==> config.mk <==
export PLATFORM = ihp-sg13g2
export DESIGN_NAME = pdata_mac
export DESIGN_NICKNAME = d
export VERILOG_FILES = /design/src/rtl/pdata_pkg.sv /design/src/rtl/pdata_seqmul.sv /design/src/rtl/pdata_mac.sv
export SDC_FILE = /design/constraint.sdc
export NUM_CORES = 1
export LEC_CHECK = 0
export BUFFER_PORTS_ARGS = -buffer_cell sg13g2_buf_2
export CAP_MARGIN = 20
export CORE_ASPECT_RATIO = 1.2
export CORE_UTILIZATION = 55
export DETAILED_ROUTE_END_ITERATION = 10
export PLACE_DENSITY_LB_ADDON = 0.05
export SLEW_MARGIN = 20
export SYNTH_ARGS = -nofsm -noshare
export SYNTH_HDL_FRONTEND = slang
export SYNTH_SLANG_ARGS = --single-unit
==> constraint.sdc <==
create_clock -name clk -period 5.4 [get_ports clk]
set_clock_uncertainty 0.2 [all_clocks]
set_input_delay 1.08 -clock clk [delete_from_list [all_inputs] [get_ports clk]]
set_output_delay 1.08 -clock clk [all_outputs]
set_load 0.005 [all_outputs]
==> src/rtl/pdata_pkg.sv <==
// Shared opcode, FSM-state and serial bit-order definitions for the serial data PE family.
package pdata_pkg;

  localparam logic [2:0] OP_LOAD_D1  = 3'd0;
  localparam logic [2:0] OP_LOAD_D2  = 3'd1;
  localparam logic [2:0] OP_LOAD_ACC = 3'd2;
  localparam logic [2:0] OP_OUT_D1   = 3'd3;
  localparam logic [2:0] OP_OUT_ACC  = 3'd4;
  localparam logic [2:0] OP_MUL      = 3'd5;
  localparam logic [2:0] OP_MUL_ADD  = 3'd6;
  localparam logic [2:0] OP_CLR      = 3'd7;

  localparam logic [2:0] ST_IDLE      = 3'd0;
  localparam logic [2:0] ST_SHIFT_IN  = 3'd1;
  localparam logic [2:0] ST_SHIFT_OUT = 3'd2;
  localparam logic [2:0] ST_MULT      = 3'd3;
  localparam logic [2:0] ST_FINISH    = 3'd4;

  // Serial bus word order: bit 0 travels first on both rx and tx.
  localparam bit SER_LSB_FIRST = 1'b1;

endpackage

==> src/rtl/pdata_seqmul.sv <==
// Iterative SIZE x SIZE unsigned shift-add multiplier; operands captured on start, SIZE iterations.
// done marks the final iteration cycle, when product already carries the finished result.
module pdata_seqmul #(
  parameter int SIZE = 32
) (
  input  logic                clk,
  input  logic                nRst,
  input  logic                start,
  input  logic [SIZE-1:0]     a,
  input  logic [SIZE-1:0]     b,
  output logic                busy,
  output logic [2*SIZE-1:0]   product,
  output logic                done
);

  localparam int CW = $clog2(SIZE + 1);

  logic [2*SIZE-1:0] mcand;
  logic [SIZE-1:0]   mplier;
  logic [2*SIZE-1:0] prod;
  logic [2*SIZE-1:0] prod_nxt;
  logic [CW-1:0]     cnt;

  assign prod_nxt = prod + (mplier[0] ? mcand : '0);
  assign done     = busy && (cnt == CW'(SIZE - 1));
  assign product  = prod_nxt;

  always_ff @(posedge clk or negedge nRst) begin
    if (!nRst) begin
      mcand  <= '0;
      mplier <= '0;
      prod   <= '0;
      cnt    <= '0;
      busy   <= 1'b0;
    end else if (start) begin
      mcand  <= {{SIZE{1'b0}}, a};
      mplier <= b;
      prod   <= '0;
      cnt    <= '0;
      busy   <= 1'b1;
    end else if (busy) begin
      prod   <= prod_nxt;
      mcand  <= mcand << 1;
      mplier <= mplier >> 1;
      cnt    <= cnt + CW'(1);
      if (done) busy <= 1'b0;
    end
  end

endmodule

==> src/rtl/pdata_mac.sv <==
// Bit-serial MAC PE; loads/outputs done at N+1 cycles after accept, MUL/MUL_ADD at SIZE+1, CLR at 1.
// cmd_ready only in IDLE (host holds cmd_valid); build option PDATA_MAC_SAT_EN saturates acc on MUL_ADD overflow.
module pdata_mac
  import pdata_pkg::*;
#(
  parameter int SIZE  = 32,
  parameter int ACC_W = 128
) (
  input  logic       clk,
  input  logic       nRst,
  input  logic       cmd_valid,
  input  logic [2:0] cmd_op,
  output logic       cmd_ready,
  input  logic       rx,
  output logic       tx,
  output logic       tx_valid,
  output logic       done,
  output logic       ovf
);

  localparam int CNT_W = $clog2(ACC_W + 1);

`ifdef PDATA_MAC_SAT_EN
  localparam bit SAT_EN = 1'b1;
`else
  localparam bit SAT_EN = 1'b0;
`endif

  logic [2:0]        state;
  logic [2:0]        op_q;
  logic [CNT_W-1:0]  cnt;
  logic [SIZE-1:0]   data_1;
  logic [SIZE-1:0]   data_2;
  logic [ACC_W-1:0]  acc;
  logic              ovf_q;

  logic              accept;
  logic              is_acc_op;
  logic [CNT_W-1:0]  last_idx;
  logic              shift_last;
  logic              mul_start;
  logic              mul_busy;
  logic              mul_done;
  logic [2*SIZE-1:0] mul_prod;
  logic [ACC_W-1:0]  prod_ext;
  logic [ACC_W:0]    mac_sum;
  logic [ACC_W-1:0]  mac_res;

  logic [SIZE-1:0]   d1_shin, d2_shin, d1_rot;
  logic [ACC_W-1:0]  acc_shin, acc_rot;
  logic              d1_out_bit, acc_out_bit;

  assign cmd_ready  = (state == ST_IDLE) && !mul_busy;
  assign accept     = cmd_valid && cmd_ready;
  assign is_acc_op  = (op_q == OP_LOAD_ACC) || (op_q == OP_OUT_ACC);
  assign last_idx   = is_acc_op ? CNT_W'(ACC_W - 1) : CNT_W'(SIZE - 1);
  assign shift_last = (cnt == last_idx);
  assign mul_start  = accept && ((cmd_op == OP_MUL) || (cmd_op == OP_MUL_ADD));

  pdata_seqmul #(.SIZE(SIZE)) u_mul (
    .clk     (clk),
    .nRst    (nRst),
    .start   (mul_start),
    .a       (data_1),
    .b       (data_2),
    .busy    (mul_busy),
    .product (mul_prod),
    .done    (mul_done)
  );

  always_comb begin
    prod_ext = '0;
    prod_ext[2*SIZE-1:0] = mul_prod;
  end

  assign mac_sum = {1'b0, acc} + {1'b0, prod_ext};
  assign mac_res = (SAT_EN && mac_sum[ACC_W]) ? '1 : mac_sum[ACC_W-1:0];

  // Shift-in fills from the far end so the first wire bit lands at the near end.
  always_comb begin
    if (SER_LSB_FIRST) begin
      d1_shin     = {rx, data_1[SIZE-1:1]};
      d2_shin     = {rx, data_2[SIZE-1:1]};
      acc_shin    = {rx, acc[ACC_W-1:1]};
      d1_rot      = {data_1[0], data_1[SIZE-1:1]};
      acc_rot     = {acc[0], acc[ACC_W-1:1]};
      d1_out_bit  = data_1[0];
      acc_out_bit = acc[0];
    end else begin
      d1_shin     = {data_1[SIZE-2:0], rx};
      d2_shin     = {data_2[SIZE-2:0], rx};
      acc_shin    = {acc[ACC_W-2:0], rx};
      d1_rot      = {data_1[SIZE-2:0], data_1[SIZE-1]};
      acc_rot     = {acc[ACC_W-2:0], acc[ACC_W-1]};
      d1_out_bit  = data_1[SIZE-1];
      acc_out_bit = acc[ACC_W-1];
    end
  end

  assign tx_valid = (state == ST_SHIFT_OUT);
  assign tx       = tx_valid && ((op_q == OP_OUT_ACC) ? acc_out_bit : d1_out_bit);
  assign done     = (state == ST_FINISH);
  assign ovf      = ovf_q;

  always_ff @(posedge clk or negedge nRst) begin
    if (!nRst) begin
      state <= ST_IDLE;
      op_q  <= OP_LOAD_D1;
      cnt   <= '0;
    end else begin
      case (state)
        ST_IDLE: if (accept) begin
          op_q <= cmd_op;
          cnt  <= '0;
          case (cmd_op)
            OP_LOAD_D1, OP_LOAD_D2, OP_LOAD_ACC: state <= ST_SHIFT_IN;
            OP_OUT_D1, OP_OUT_ACC:               state <= ST_SHIFT_OUT;
            OP_MUL, OP_MUL_ADD:                  state <= ST_MULT;
            default:                             state <= ST_FINISH;
          endcase
        end
        ST_SHIFT_IN, ST_SHIFT_OUT: begin
          cnt <= cnt + CNT_W'(1);
          if (shift_last) state <= ST_FINISH;
        end
        ST_MULT:   if (mul_done) state <= ST_FINISH;
        ST_FINISH: state <= ST_IDLE;
        default:   state <= ST_IDLE;
      endcase
    end
  end

  always_ff @(posedge clk or negedge nRst) begin
    if (!nRst) begin
      data_1 <= '0;
      data_2 <= '0;
      acc    <= '0;
      ovf_q  <= 1'b0;
    end else begin
      case (state)
        ST_IDLE: if (accept && (cmd_op == OP_CLR)) begin
          acc   <= '0;
          ovf_q <= 1'b0;
        end
        ST_SHIFT_IN: case (op_q)
          OP_LOAD_D1:  data_1 <= d1_shin;
          OP_LOAD_D2:  data_2 <= d2_shin;
          OP_LOAD_ACC: acc    <= acc_shin;
          default: ;
        endcase
        ST_SHIFT_OUT: case (op_q)
          OP_OUT_D1:  data_1 <= d1_rot;
          OP_OUT_ACC: acc    <= acc_rot;
          default: ;
        endcase
        ST_MULT: if (mul_done) begin
          if (op_q == OP_MUL) begin
            acc <= prod_ext;
          end else begin
            acc <= mac_res;
            if (mac_sum[ACC_W]) ovf_q <= 1'b1;
          end
        end
        default: ;
      endcase
    end
  end

endmodule

Yosys cells after proc, flatten, opt, wreduce, memory -nomap -nowiden
Index checks and enable logic that the tools add are counted.

operators by class
  add/subtract/negate cells = 4
  eq/ne operators = 28
  multiplexer cells = 35
  reduce and logical (&&, ||, !) cells = 28

operators by type and width
  cell                                                                    number
  128-bit two-way mux                                                     5
  128-bit case mux with 4 select lines                                    1
  64-bit two-way mux                                                      5
  128-bit by 64-bit adder with 129-bit output                             1
  32-bit two-way mux                                                      4
  64-bit adder                                                            1
  32-bit case mux with 2 select lines                                     1
  3-bit equality test (second input constant)                             7
  3-bit by 2-bit equality test with 1-bit output (second input constant)  6
  3-bit case mux with 3 select lines                                      2
  8-bit case mux with 2 select lines                                      1
  6-bit two-way mux                                                       2
  2-bit != test (second input constant)                                   6
  5-bit AND reduction                                                     2
  3-bit by 1-bit equality test with 1-bit output (second input constant)  3
  3-bit logical NOT                                                       3
  3-bit two-way mux                                                       3
  8-bit by 1-bit adder with 8-bit output (second input constant)          1
  8-bit by 7-bit equality test with 1-bit output                          1
  1-bit two-way mux                                                       8
  8-bit two-way mux                                                       1
  2-bit by 1-bit != test with 1-bit output (second input constant)        4
  2-bit nonzero test                                                      4
  7-bit two-way mux                                                       1
  other kinds (11)                                                        22

storage, ports and cells
  flip-flop bits (word level) = 374
  output and inout bits = 5
  word-level logic and storage cells = 107

Longest topological paths before layout
Gate-level depths: netlist of run 1.

  depth in word-level cells = 7
  gate-level depth with buffers = 42

Cells and area by module
A second synthesis of run 1 with hierarchy kept.

second synthesis, totals
  cells, all modules = 4588
  area, all modules = 58717.2 µm²

modules (own cells, without submodules)
  module        times used  cells each  area an instance (µm²)
  pdata_mac     1           2450        32143.8
  pdata_seqmul  1           2138        26573.4

Least setup slack after synthesis of run 1
Ideal clock, no wire load.

  path type = reg2reg
  start = reg u_mul.prod[0]
  end = reg acc[117]
  setup time = 0.123 ns
  data arrival time = 4.375 ns
  required time = 5.077 ns
  slack = 0.702 ns
  stages on the path, launching flop included = 40
  path buffers = 13
  period minus slack after synthesis = 4.698 ns
  cell sequence = dfrbpq_1 > buf_8 > buf_16 > and2_1 > buf_4 > mux2_1 > mux2_1 > a221oi_1 > buf_2 > a21oi_1 > o21ai_1 > a22oi_1 > nor3_1 > o21ai_1 > buf_4 > o21ai_1 > a221oi_1 > buf_4 > [4 not listed] > nand4_1 > nand4_1 > a221oi_1 > nand3b_1 > buf_8 > o21ai_1 > a221oi_1 > buf_4 > o21ai_1 > buf_4 > a221oi_1 > buf_4 > nand3_1 > buf_8 > o21ai_1 > buf_4 > mux2_1 > nand2b_1

between the ends
  longest elaborated chain between the ends = 5

RTL lines
  what                                         line                text
  start, declared                              pdata_seqmul.sv:20  logic [2*SIZE-1:0] prod;
  start signal, assigned                       pdata_seqmul.sv:42  prod <= prod_nxt;
  64-bit adder                                 pdata_seqmul.sv:24  assign prod_nxt = prod + (mplier[0] ? mcand : '0);
  128-bit by 64-bit adder with 129-bit output  pdata_mac.sv:76     assign mac_sum = {1'b0, acc} + {1'b0, prod_ext};
  128-bit two-way mux                          pdata_mac.sv:157    if (op_q == OP_MUL) begin
  128-bit two-way mux                          pdata_mac.sv:156    ST_MULT: if (mul_done) begin
  128-bit case mux with 4 select lines         pdata_mac.sv:140    case (state)
  end signal, assigned                         pdata_mac.sv:148    OP_LOAD_ACC: acc <= acc_shin;
  end signal, assigned                         pdata_mac.sv:158    acc <= prod_ext;
  end signal, assigned                         pdata_mac.sv:160    acc <= mac_res;
  end, declared                                pdata_mac.sv:34     logic [ACC_W-1:0] acc;

Every way passes these cells. The select of a mux whose other input is x is not followed.
A chain may end at the register's enable or synchronous reset.

Worst setup path after layout of run 1
  start = reg u_mul.mplier[0]
  end = reg acc[87]

between the ends
  longest elaborated chain between the ends = 6

RTL lines
  what                                         line                text
  start, declared                              pdata_seqmul.sv:19  logic [SIZE-1:0] mplier;
  start signal, assigned                       pdata_seqmul.sv:44  mplier <= mplier >> 1;
  64-bit two-way mux                           pdata_seqmul.sv:24
  64-bit adder                                 pdata_seqmul.sv:24
  128-bit by 64-bit adder with 129-bit output  pdata_mac.sv:76
  128-bit two-way mux                          pdata_mac.sv:157
  128-bit two-way mux                          pdata_mac.sv:156
  128-bit case mux with 4 select lines         pdata_mac.sv:140

Every way passes these cells. The select of a mux whose other input is x is not followed.

==> results.tsv, run 1 <==
stage	metric	value	unit
run_status	outcome	complete, no violations	
finish	Antenna diodes	0	
worst_setup_path	critical path depth	36	
floorplan	DIE AREA	122000	sq um
sta	max-slew violation count	0	
detailed_routing	TritonRoute pass-1 iters	5	
floorplan	Initial Utilization	55.7	%
sta	final setup margin	264	ps
pwr	LEAKAGE	2820	nW
sta	max-fanout violation count	0	
synthesis	Synth top area share	33.8	%
clocking	clk buf depth	3	
synthesis	YS warnings	1	
run	Max Cap Viol	0	
placement	IO buf count	11	
finish	Register Area	18300	sq um
floorplan	Die X-Extent	322	um
detailed_routing	starting DRC count in detailed routing	2040	
synthesis	syn_nets	4102	
floorplan	Core Box Area	97300	sq um
detailed_routing	Metal3 routed WL	44900	um
grt	total track usage	11.8	%
synthesis	#FFs+latches synth	374	
finish	Layout area overhead	3.81	%
pwr	Max IR drop VDD	5.37	mV
worst_setup_path	Setup CP Type	reg2reg	
detailed_routing	DR WL Metal4	6920	um
synthesis	Netlist Area Pre-Place	54300	sq um
synthesis	synthesized area per cell	13.2	sq um
finish	nets	4167	
floorplan	DIE HEIGHT	379	um
floorplan	# IOs	12	
clocking	CTS tree	done	
sta	Period minus WS final	5140	ps
synthesis	leading area contributor after synthesis	dfrbpq_1	
grt	first-pass GRT wire length	178000	um
synthesis	synth unique cells	41	
clocking	clk root buf	buf_16	
synthesis	Syn Inst Count	4095	
sta	Worst-Margin Slew	827	ps
sta	unrepaired setup endpoints after global routing	yes	
worst_setup_path	CP max stage delay	240	ps
worst_setup_path	worst-case reg-to-reg path depth	36	
finish	share of cells above drive strength 1	4.23	%
floorplan	row count	90	
clocking	worst-skew pair later-pin latency	290	ps
pwr	PD cells	195	nW/um^2
detailed_routing	Vias/cell	6.99	
synthesis	sequential area share after synthesis	33.8	%
worst_setup_path	WP data required	5350	ps
clocking	Hold-fix buffers, CTS	0	
sta	slew margin rel.	67.0	%
detailed_routing	Post-route DRC	0	
sta	Setup Viol. Count Final	0	
detailed_routing	WL/cell	27.2	um
worst_setup_path	Crit-path slowest cell	a221oi_1	
finish	area of the multi-input gates	29800	sq um
detailed_routing	Routed Antenna Nets	0	
worst_setup_path	CP bufs+invs	10	
clocking	Num CTS Buffers	56	
detailed_routing	WL Metal2	61300	um
sta	FMAX	0.195	GHz
placement	pre-CTS WS	-139	ps
placement	GP Congestion	0.487	
finish	# fillers	5423	
sta	fin crit share	95.1	%
synthesis	synth top area cells	dfrbpq_1 (34%), o21ai_1 (7.2%), buf_1 (5.8%), nand2_1 (5.4%), xnor2_1 (4.3%)	
detailed_routing	DRT Wirelength	113000	um
sta	Final Hold Fails	0	
clocking	Worst-path clk slew	20	ps
worst_setup_path	Crit. End Element	flop	
worst_setup_path	Worst Setup Start Kind	flop	
grt	number of global-route vias before repair	27300	
grt	Overflow after GRT	0	
hold_path	Hold/Removal Path Class	reg2reg	
clocking	H-tree depth	3	
worst_setup_path	crit path DAT	5090	ps
placement	dpl hpwl	86200	um
grt	largest net degree at the start of global routing	9	
sta	setup_tns	0	ps
worst_setup_path	Top delay family on crit path	simple AND/OR/NAND/NOR gates	
grt	antenna violations before repair	0	
clocking	CTS Sinks	374	
detailed_routing	routed vias	29100	
worst_setup_path	Worst Path Max Fanout	8	
hold_path	hold path depth	2	
floorplan	Tap Count	0	
cell usage in the layout, fill, tap and decap left out, types with 3 or more instances in the layout:
master and instances:
xnor2_1 160, nand2b_1 71, nor4_2 6, a21oi_1 221, nor2b_1 62, nor4_1 44, nor3_1 106, a21o_2 3
a21o_1 97, xor2_1 70, buf_16 57, nand2_2 4, o21ai_1 429, nand2_1 405, a21oi_2 8, buf_8 4
dfrbpq_1 368, or2_1 60, buf_4 12, and2_1 132, and4_1 28, inv_1 219, buf_1 503, nor2_1 253
and3_1 32, or4_1 7, nand3b_1 25, nor2_2 3, dfrbpq_2 6, nand4_1 76, buf_2 57, or3_1 22
nor3_2 8, a22oi_1 208, a221oi_1 98, mux2_1 101, nand3_1 187
what timing repair did:
| item | CTS | global route |
|---|---|---|
| setup endpoints to repair | 57 | 70 |
| endpoints found under the hold margin | 0 | 0 |
| pin swaps | 7 | 68 |
| setup buffers | 9 | 94 |
| gates resized for setup | 3 | 52 |
cell type report:
type | count | share of cell area (%)
clock buffer | 57 | 4.59
sequential | 374 | 32.6
timing repair buffer | 576 | 7.88
clock inverter | 1 | 0.0129
multi-input combinational | 2932 | 52.8
inverter | 220 | 2.13
Yosys cell counts:
master / number
a21oi_2: 3
inv_2: 1
inv_1: 219
xnor2_1: 160
and3_2: 1
or2_1: 60
nor3_2: 4
nand4_1: 76
and4_1: 28
buf_8: 23
nor3_1: 110
and2_1: 133
or4_1: 7
mux2_1: 101
buf_1: 433
nor2b_1: 62
nor4_1: 44
buf_16: 3
nand2b_2: 1
and3_1: 32
a21oi_1: 226
dfrbpq_1: 374
xor2_1: 70
o21ai_1: 429
nor4_2: 6
nand2b_1: 71
nor2_1: 253
and2_2: 1
buf_4: 40
buf_2: 70
a221oi_1: 98
or3_1: 22
a21o_1: 99
nor2_2: 3
nand3b_1: 25
nand2_2: 3
a21o_2: 1
nand2_1: 406
nor2b_2: 2
nand3_1: 187
a22oi_1: 208
metrics by stage:
stage,util [%],instance area [sq um],std cells,power (W),hold WS [ps]
finish,57.9,56300,4160,0.0110,99.3
global route,57.9,56300,4160,0.0115,114
CTS,56.9,55400,4066,0.0109,102
detailed placement,54.2,52700,3999,0.00852,94.0
global placement,54.2,52700,3999,0.00841,87.9
floorplan,-,54300,4095,0.00767,71.3
worst paths after layout:
kind	startpoint	endpoint	slack [ps]
worst max-delay path	u_mul.mplier[0]	acc[87]	260
worst min-delay path	u_mul.mplier[12]	u_mul.mplier[12]	100
worst max register to register	u_mul.mplier[0]	acc[87]	260
worst min register to register	u_mul.mplier[12]	u_mul.mplier[12]	100
max in group asynchronous	nRst	u_mul.mcand[44]	2760
min in group asynchronous	nRst	acc[80]	870
registers in the layout, indices dropped and copies added, names as in the netlist:
register	cells
acc	128
u_mul.cnt	6
cnt	8
ovf	1
u_mul.mplier	32
data_1	32
u_mul.busy	1
state	3
op_q	3
data_2	32
u_mul.mcand	64
u_mul.prod	64
metal layers:
| metal | up-vias | part of all wire, % | global-route usage [%] |
|---|---|---|---|
| Metal5 | - | 0.053 | 0 |
| Metal4 | 18 | 6.1 | 0.503 |
| Metal3 | 1091 | 40 | 16.5 |
| Metal2 | 13600 | 54 | 31.5 |
| Metal1 | 14400 | - | - |
report_power, final:
part	internal [W]	total [W]	switching, W
combinational	0.00117	0.00326	0.00210
clock	0.00154	0.00240	0.000863
sequential	0.00477	0.00530	0.000533
total	0.00747	0.0110	0.00349
logic make-up after synthesis:
family                    Yosys count  synth area share (%)
AOI/OAI and AO/OA                1064                  20.2
xor gates and xnor gates          230                  6.15
buffers and inverters             789                  11.5
DFF                               374                  33.8
muxes                             101                  3.38
and+or+nand+nor                  1537                  25.0
tightest hold or removal path: stages, from the launching register on:
cell	delay, ps
dfrbpq_1	170
inv_1	30
o21ai_1	50
Note: power is estimated with default switching activity, not from simulation.
==> run 2, diff against run 1 <==
--- a/config.mk
+++ b/config.mk
@@ -11,6 +11,7 @@
 export CORE_UTILIZATION = 55
 export DETAILED_ROUTE_END_ITERATION = 10
 export PLACE_DENSITY_LB_ADDON = 0.05
+export REMOVE_ABC_BUFFERS = 1
 export SLEW_MARGIN = 20
 export SYNTH_ARGS = -nofsm -noshare
 export SYNTH_HDL_FRONTEND = slang
==> run 2 against run 1 <==
Against the previous run:
- via count rose by 0.71%
- highest routed layer unchanged
- largest cell class unchanged
- critical endpoint is now acc[76]
- critical path depth fell by 4
- setup slack improved by 7.1 ps
- clock-buffer cell count did not move
- largest power group unchanged
- routed wire length rose by 1.3%
- sequential power barely moved
- hold slack got worse by 5.1 ps
- clock power barely moved
==> results.tsv, run 2 (synthesized netlist as in run 1, its figures left out) <==
stage	metric	value	unit	change
run_status	outcome	complete, no violations		
detailed_routing	routed vias	29300		+0.71%
sta	setup_tns	0	ps	unchanged
hold_path	Hold/Removal Path Class	reg2reg		
detailed_routing	Routed Antenna Nets	0		unchanged
worst_setup_path	CP max stage delay	260	ps	+20 ps
grt	total track usage	11.9	%	+0.16 points
floorplan	Tap Count	0		unchanged
clocking	Num CTS Buffers	56		unchanged
clocking	Worst-path clk slew	30	ps	about the same
finish	Register Area	18300	sq um	about the same
placement	pre-CTS WS	-64.5	ps	+74.1 ps
sta	FMAX	0.195	GHz	+0.14%
worst_setup_path	cell mode on critical path	a221oi_1		
worst_setup_path	Setup CP Type	reg2reg		
worst_setup_path	WP data required	5350	ps	about the same
sta	Worst-Margin Slew	787	ps	-40.1 ps
grt	number of global-route vias before repair	27100		-0.52%
clocking	H-tree depth	3		unchanged
finish	commonest cells after routing, fill and taps aside	buf_1 (504), o21ai_1 (429), nand2_1 (403)		
floorplan	DIE HEIGHT	379	um	unchanged
finish	nets	4171		+0.096%
sta	max-fanout violation count	0		unchanged
clocking	Hold-fix buffers, CTS	0		unchanged
finish	largest registers	acc: 128 flops, u_mul.mcand: 64 flops, u_mul.prod: 64 flops		
finish	Finished Cell Area	56500	sq um	+0.27%
floorplan	Initial Utilization	55.7	%	unchanged
floorplan	DIE AREA	122000	sq um	unchanged
finish	area of the multi-input gates	29800	sq um	+0.27%
detailed_routing	starting DRC count in detailed routing	2200		+7.8%
worst_setup_path	Crit. End Element	flop		
sta	slew margin rel.	68.6	%	+1.6 points
clocking	CTS tree	done		
clocking	CTS Sinks	374		unchanged
placement	dpl hpwl	87400	um	+1.4%
floorplan	Core Box Area	97300	sq um	unchanged
grt	Overflow after GRT	0		unchanged
placement	IO buf count	11		unchanged
pwr	Max IR drop VDD	9.67	mV	+80%
sta	Period minus WS final	5130	ps	-7.08 ps
finish	most common library cell in the layout ignoring fill and taps	buf_1		
floorplan	row count	90		unchanged
pwr	PD cells	194	nW/um^2	-0.25%
worst_setup_path	Crit-path slowest cell	a221oi_1		
grt	antenna violations before repair	0		unchanged
placement	GP Congestion	0.494		+1.3%
detailed_routing	WL/cell	27.5	um	+1.2%
detailed_routing	Post-route DRC	0		unchanged
detailed_routing	Vias/cell	7.04		+0.61%
pwr	LEAKAGE	2810	nW	-0.48%
worst_setup_path	Worst Setup Start Kind	flop		
finish	Layout area overhead	4.09	%	
finish	Antenna diodes	0		unchanged
finish	max reg flops	128		unchanged
run	Max Cap Viol	0		unchanged
floorplan	# IOs	12		unchanged
finish	share of cells above drive strength 1	4.83	%	+0.60 points
clocking	clk root buf	buf_16		
grt	first-pass GRT wire length	180000	um	+1.0%
grt	largest net degree at the start of global routing	9		unchanged
worst_setup_path	crit path DAT	5080	ps	about the same
floorplan	Die X-Extent	322	um	unchanged
sta	max-slew violation count	0		unchanged
finish	# fillers	5456		+0.61%
sta	unrepaired setup endpoints after global routing	yes		
finish	Top reg by flops	acc		
clocking	worst-skew pair later-pin latency	300	ps	about the same
sta	fin crit share	95.0	%	-0.13 points
detailed_routing	TritonRoute pass-1 iters	5		unchanged
worst_setup_path	Worst Path Max Fanout	8		unchanged
placement	placed cells	3989		-0.25%
detailed_routing	DRT Wirelength	115000	um	+1.3%
clocking	clk buf depth	3		unchanged
sta	final setup margin	271	ps	+7.08 ps
finish	Non-Filler Instances	4164		+0.096%
placement	placed cell area	52600	sq um	-0.16%
sta	Setup Viol. Count Final	0		unchanged
sta	Final Hold Fails	0		unchanged
run 2: cell count changes in the layout (fill, tap and decap cells not counted), sizes merged:
cell,previous run,this run
buf,633,637
run 2: cell type report:
cell class / count / share of cell area [%]
multi-input combinational: 2932 / 52.8
timing repair buffer: 580 / 7.96
clock inverter: 1 / 0.0129
sequential: 374 / 32.5
inverter: 220 / 2.12
clock buffer: 57 / 4.58
run 2: critical path: cells and delay by family, from the launching register on:
family                 cells  cell delay (ps)
AO/OA/AOI/OAI             12             2010
XOR/XNOR                   1              250
buffers and inverters      6              700
flip-flops                 1              200
AND/OR/NAND/NOR           13             1640
run 2: what timing repair did:
item,in CTS,in global routing
resized for setup,1,90
pin swaps,6,93
setup buffers,3,116
setup endpoints to repair,39,70
run 2: power by group:
part	switching (W)	internal [W]
sequential	0.000544	0.00477
clock	0.000861	0.00154
combinational	0.00208	0.00118
total	0.00349	0.00748
run 2: metal layers:
| metal | vias to the layer above | GRT usage, % | wire, um |
|---|---|---|---|
| Metal3 | 1218 | 16.6 | 44900 |
| Metal5 | - | 0 | 21 |
| Metal1 | 14400 | - | - |
| Metal2 | 13700 | 32.4 | 62500 |
| Metal4 | 4 | 0.284 | 7220 |
run 2: path summary, 6_finish.rpt:
check,startpoint,endpoint,slack (ps),depth (start not counted)
min in group asynchronous,nRst,acc[81],1010,2
min,cnt[4],cnt[4],90,1
max reg2reg,u_mul.prod[2],acc[76],270,32
max,u_mul.prod[2],acc[76],270,32
min reg2reg,cnt[4],cnt[4],90,1
max in group asynchronous,nRst,u_mul.prod[19],2810,6
run 2: stage by stage:
stage	hold slack [ps]	total power, W	util (%)
2_1_floorplan	71.3	0.00745	-
3_3_place_gp	86.5	0.00841	54.1
3_5_place_dp	92.0	0.00851	54.1
4_1_cts	100	0.0109	56.8
5_1_grt	102	0.0115	58.0
6_report	94.2	0.0110	58.0
==> run 3, diff against run 2 <==
--- a/config.mk
+++ b/config.mk
@@ -9,6 +9,7 @@
 export CAP_MARGIN = 20
 export CORE_ASPECT_RATIO = 1.2
 export CORE_UTILIZATION = 55
+export CTS_BUF_LIST = sg13g2_buf_2
 export DETAILED_ROUTE_END_ITERATION = 10
 export PLACE_DENSITY_LB_ADDON = 0.05
 export REMOVE_ABC_BUFFERS = 1
==> run 3 against run 2 <==
Against the previous run:
- the flow now finishes with violations (max-fanout violations)
- register-to-register slack got worse by 30 ps
- utilization decreased by 1.6 points
- first-iteration DRC count rose by 0.95%
- combinational power about the same
- clock-buffer cell count increased by 56
- maximum frequency fell by 0.65%
- non-clock buffer count shrank 19
- power shrank 11%
- final area decreased by 2.7%
==> results.tsv, run 3 (synthesized netlist as in run 1, its figures left out) <==
stage	metric	value	unit	change
run_status	outcome	complete, but fails checks		
run_status	failing checks	max-fanout violations		
finish	nets	4204		+0.79%
placement	IO buf count	11		unchanged
clocking	Num CTS Buffers	108		+93%
grt	grt Metal2 use	32.5	%	+0.19 points
grt	Overflow after GRT	0		unchanged
clocking	Hold-fix buffers, CTS	0		unchanged
floorplan	# IOs	12		unchanged
finish	share of cells above drive strength 1	6.03	%	+1.2 points
finish	commonest cells after routing, fill and taps aside	buf_1 (493), o21ai_1 (429), nand2_1 (404)		
finish	Antenna diodes	0		unchanged
detailed_routing	routed vias	29400		+0.45%
clocking	worst-skew pair later-pin latency	680	ps	+380 ps
worst_setup_path	Crit. End Element	flop		
grt	antenna violations before repair	1		+1
worst_setup_path	critical path launch point	u_mul.mplier[0]		
grt	total track usage	12.0	%	+0.12 points
worst_setup_path	Worst Setup Start Kind	flop		
worst_setup_path	WP data required	5720	ps	+370 ps
worst_setup_path	CP max stage delay	250	ps	about the same
worst_setup_path	Crit-path slowest cell	a221oi_1		
finish	max reg flops	128		unchanged
hold_path	Hold/Removal Path Class	reg2reg		
pwr	PD cells	177	nW/um^2	-8.9%
floorplan	row count	90		unchanged
floorplan	Core Box Area	97300	sq um	unchanged
worst_setup_path	worst-case reg-to-reg path depth	35		+9.4%
finish	Top reg by flops	acc		
grt	first-pass GRT wire length	181000	um	+0.41%
sta	fin crit share	95.6	%	+0.62 points
sta	FMAX	0.194	GHz	-0.65%
worst_setup_path	cell mode on critical path	nand3_1		
sta	max-slew violation count	0		unchanged
finish	most common library cell in the layout ignoring fill and taps	buf_1		
detailed_routing	Post-route DRC	0		unchanged
sta	Final Hold Fails	0		unchanged
pwr	Max IR drop VDD	7.03	mV	-27%
placement	GP Congestion	0.494		unchanged
grt	largest net degree at the start of global routing	17		+8
sta	Setup Viol. Count Final	0		unchanged
detailed_routing	Vias/cell	6.94		-1.4%
sta	slew margin rel.	69.2	%	+0.55 points
clocking	clk buf depth	3		unchanged
grt	most used routing layer in global routing	Metal2		
worst_setup_path	Setup CP Type	reg2reg		
worst_setup_path	Worst R2R End	acc[86]		
clocking	CTS Sinks	374		unchanged
detailed_routing	DRT Wirelength	114000	um	-0.18%
pwr	LEAKAGE	2830	nW	+0.92%
detailed_routing	Routed Antenna Nets	0		unchanged
clocking	CTS tree	done		
detailed_routing	starting DRC count in detailed routing	2221		+0.95%
worst_setup_path	R2R Setup Slk	240	ps	-30 ps
sta	max-fanout violation count	1		+1
worst_setup_path	FF-to-FF Start	u_mul.mplier[0]		
worst_setup_path	crit path DAT	5480	ps	+400 ps
floorplan	DIE AREA	122000	sq um	unchanged
grt	grt Metal3 use	16.9	%	+0.28 points
detailed_routing	WL/cell	27.0	um	-2.0%
pwr	overall power	0.00972	W	-11%
grt	number of global-route vias before repair	27400		+1.1%
finish	largest registers	acc: 128 flops, u_mul.mcand: 64 flops, u_mul.prod: 64 flops		
clocking	H-tree depth	4		+1
floorplan	Initial Utilization	55.7	%	unchanged
floorplan	Die X-Extent	322	um	unchanged
clocking	Worst-path clk slew	50	ps	+20 ps
floorplan	Tap Count	0		unchanged
worst_setup_path	Worst Setup EP	acc[86]		
detailed_routing	TritonRoute pass-1 iters	5		unchanged
grt	GR Util Metal4	0.267	%	-0.017 points
run	Max Cap Viol	0		unchanged
sta	Worst-Margin Slew	773	ps	-13.8 ps
worst_setup_path	Worst Path Max Fanout	8		unchanged
clocking	clk root buf	buf_2		
floorplan	DIE HEIGHT	379	um	unchanged
finish	Layout area overhead	1.25	%	
sta	Period minus WS final	5160	ps	+33.5 ps
placement	dpl hpwl	87400	um	unchanged
sta	WHS	104	ps	+9.73 ps
==> run 3: per-stage QoR <==
step           TNS (ps)  utilization (%)  worst slack, ps  cell area, sq um  instances
4_1_cts               0             55.4             5.93             54000       4147
5_1_grt            -715             56.4            -73.8             54900       4242
6_report              0             56.4              237             54900       4242
3_3_place_gp          0             54.1             23.0             52600       3989
2_1_floorplan   -245430                -            -2610             49200       3526
3_5_place_dp       -592             54.1            -64.5             52600       3989
==> run 3: worst min path at each step <==
stage / endpoint / cells past startpoint / startpoint
5_1_grt: data_1[8] / 1 / data_1[9]
3_5_place_dp: u_mul.mplier[3] / 2 / u_mul.mplier[3]
4_1_cts: cnt[4] / 1 / cnt[4]
6_report: cnt[4] / 1 / cnt[4]
2_1_floorplan: cnt[4] / 1 / cnt[4]
3_3_place_gp: cnt[4] / 1 / cnt[4]
==> run 3: area by class of cell <==
type	instances	area (sq um)
clock inverter	42	252
timing repair buffer	561	4290
fill	5629	42400
inverter	220	1200
clock buffer	113	1030
multi-input combinational	2932	29800
sequential	374	18300
==> run 3: per-layer routing <==
metal | wire length [um] | part of all wire, %
Metal5 | 54 | 0.047
Metal4 | 6960 | 6.1
Metal3 | 45200 | 39
Metal2 | 62300 | 54
==> run 3: worst max-delay path, delay by kind of cell (launching register included) <==
kind                   cells  cell delay, ps
AO/OA/AOI/OAI             11            1460
flip-flops                 1             230
buffers and inverters      9            1010
AND/OR/NAND/NOR           15            2170
==> run 3: where the power goes <==
part	internal, W	switching (W)	total, W
combinational	0.00117	0.00208	0.00325
sequential	0.00474	0.000542	0.00528
clock	0.000437	0.000753	0.00119
==> run 3: timing repair <==
item                                    4_1_cts  5_1_grt
setup buffers                                 3       95
cloned                                        0        0
pin swaps                                     6       62
gates resized for setup                       1       69
endpoints found under the setup margin       38       70
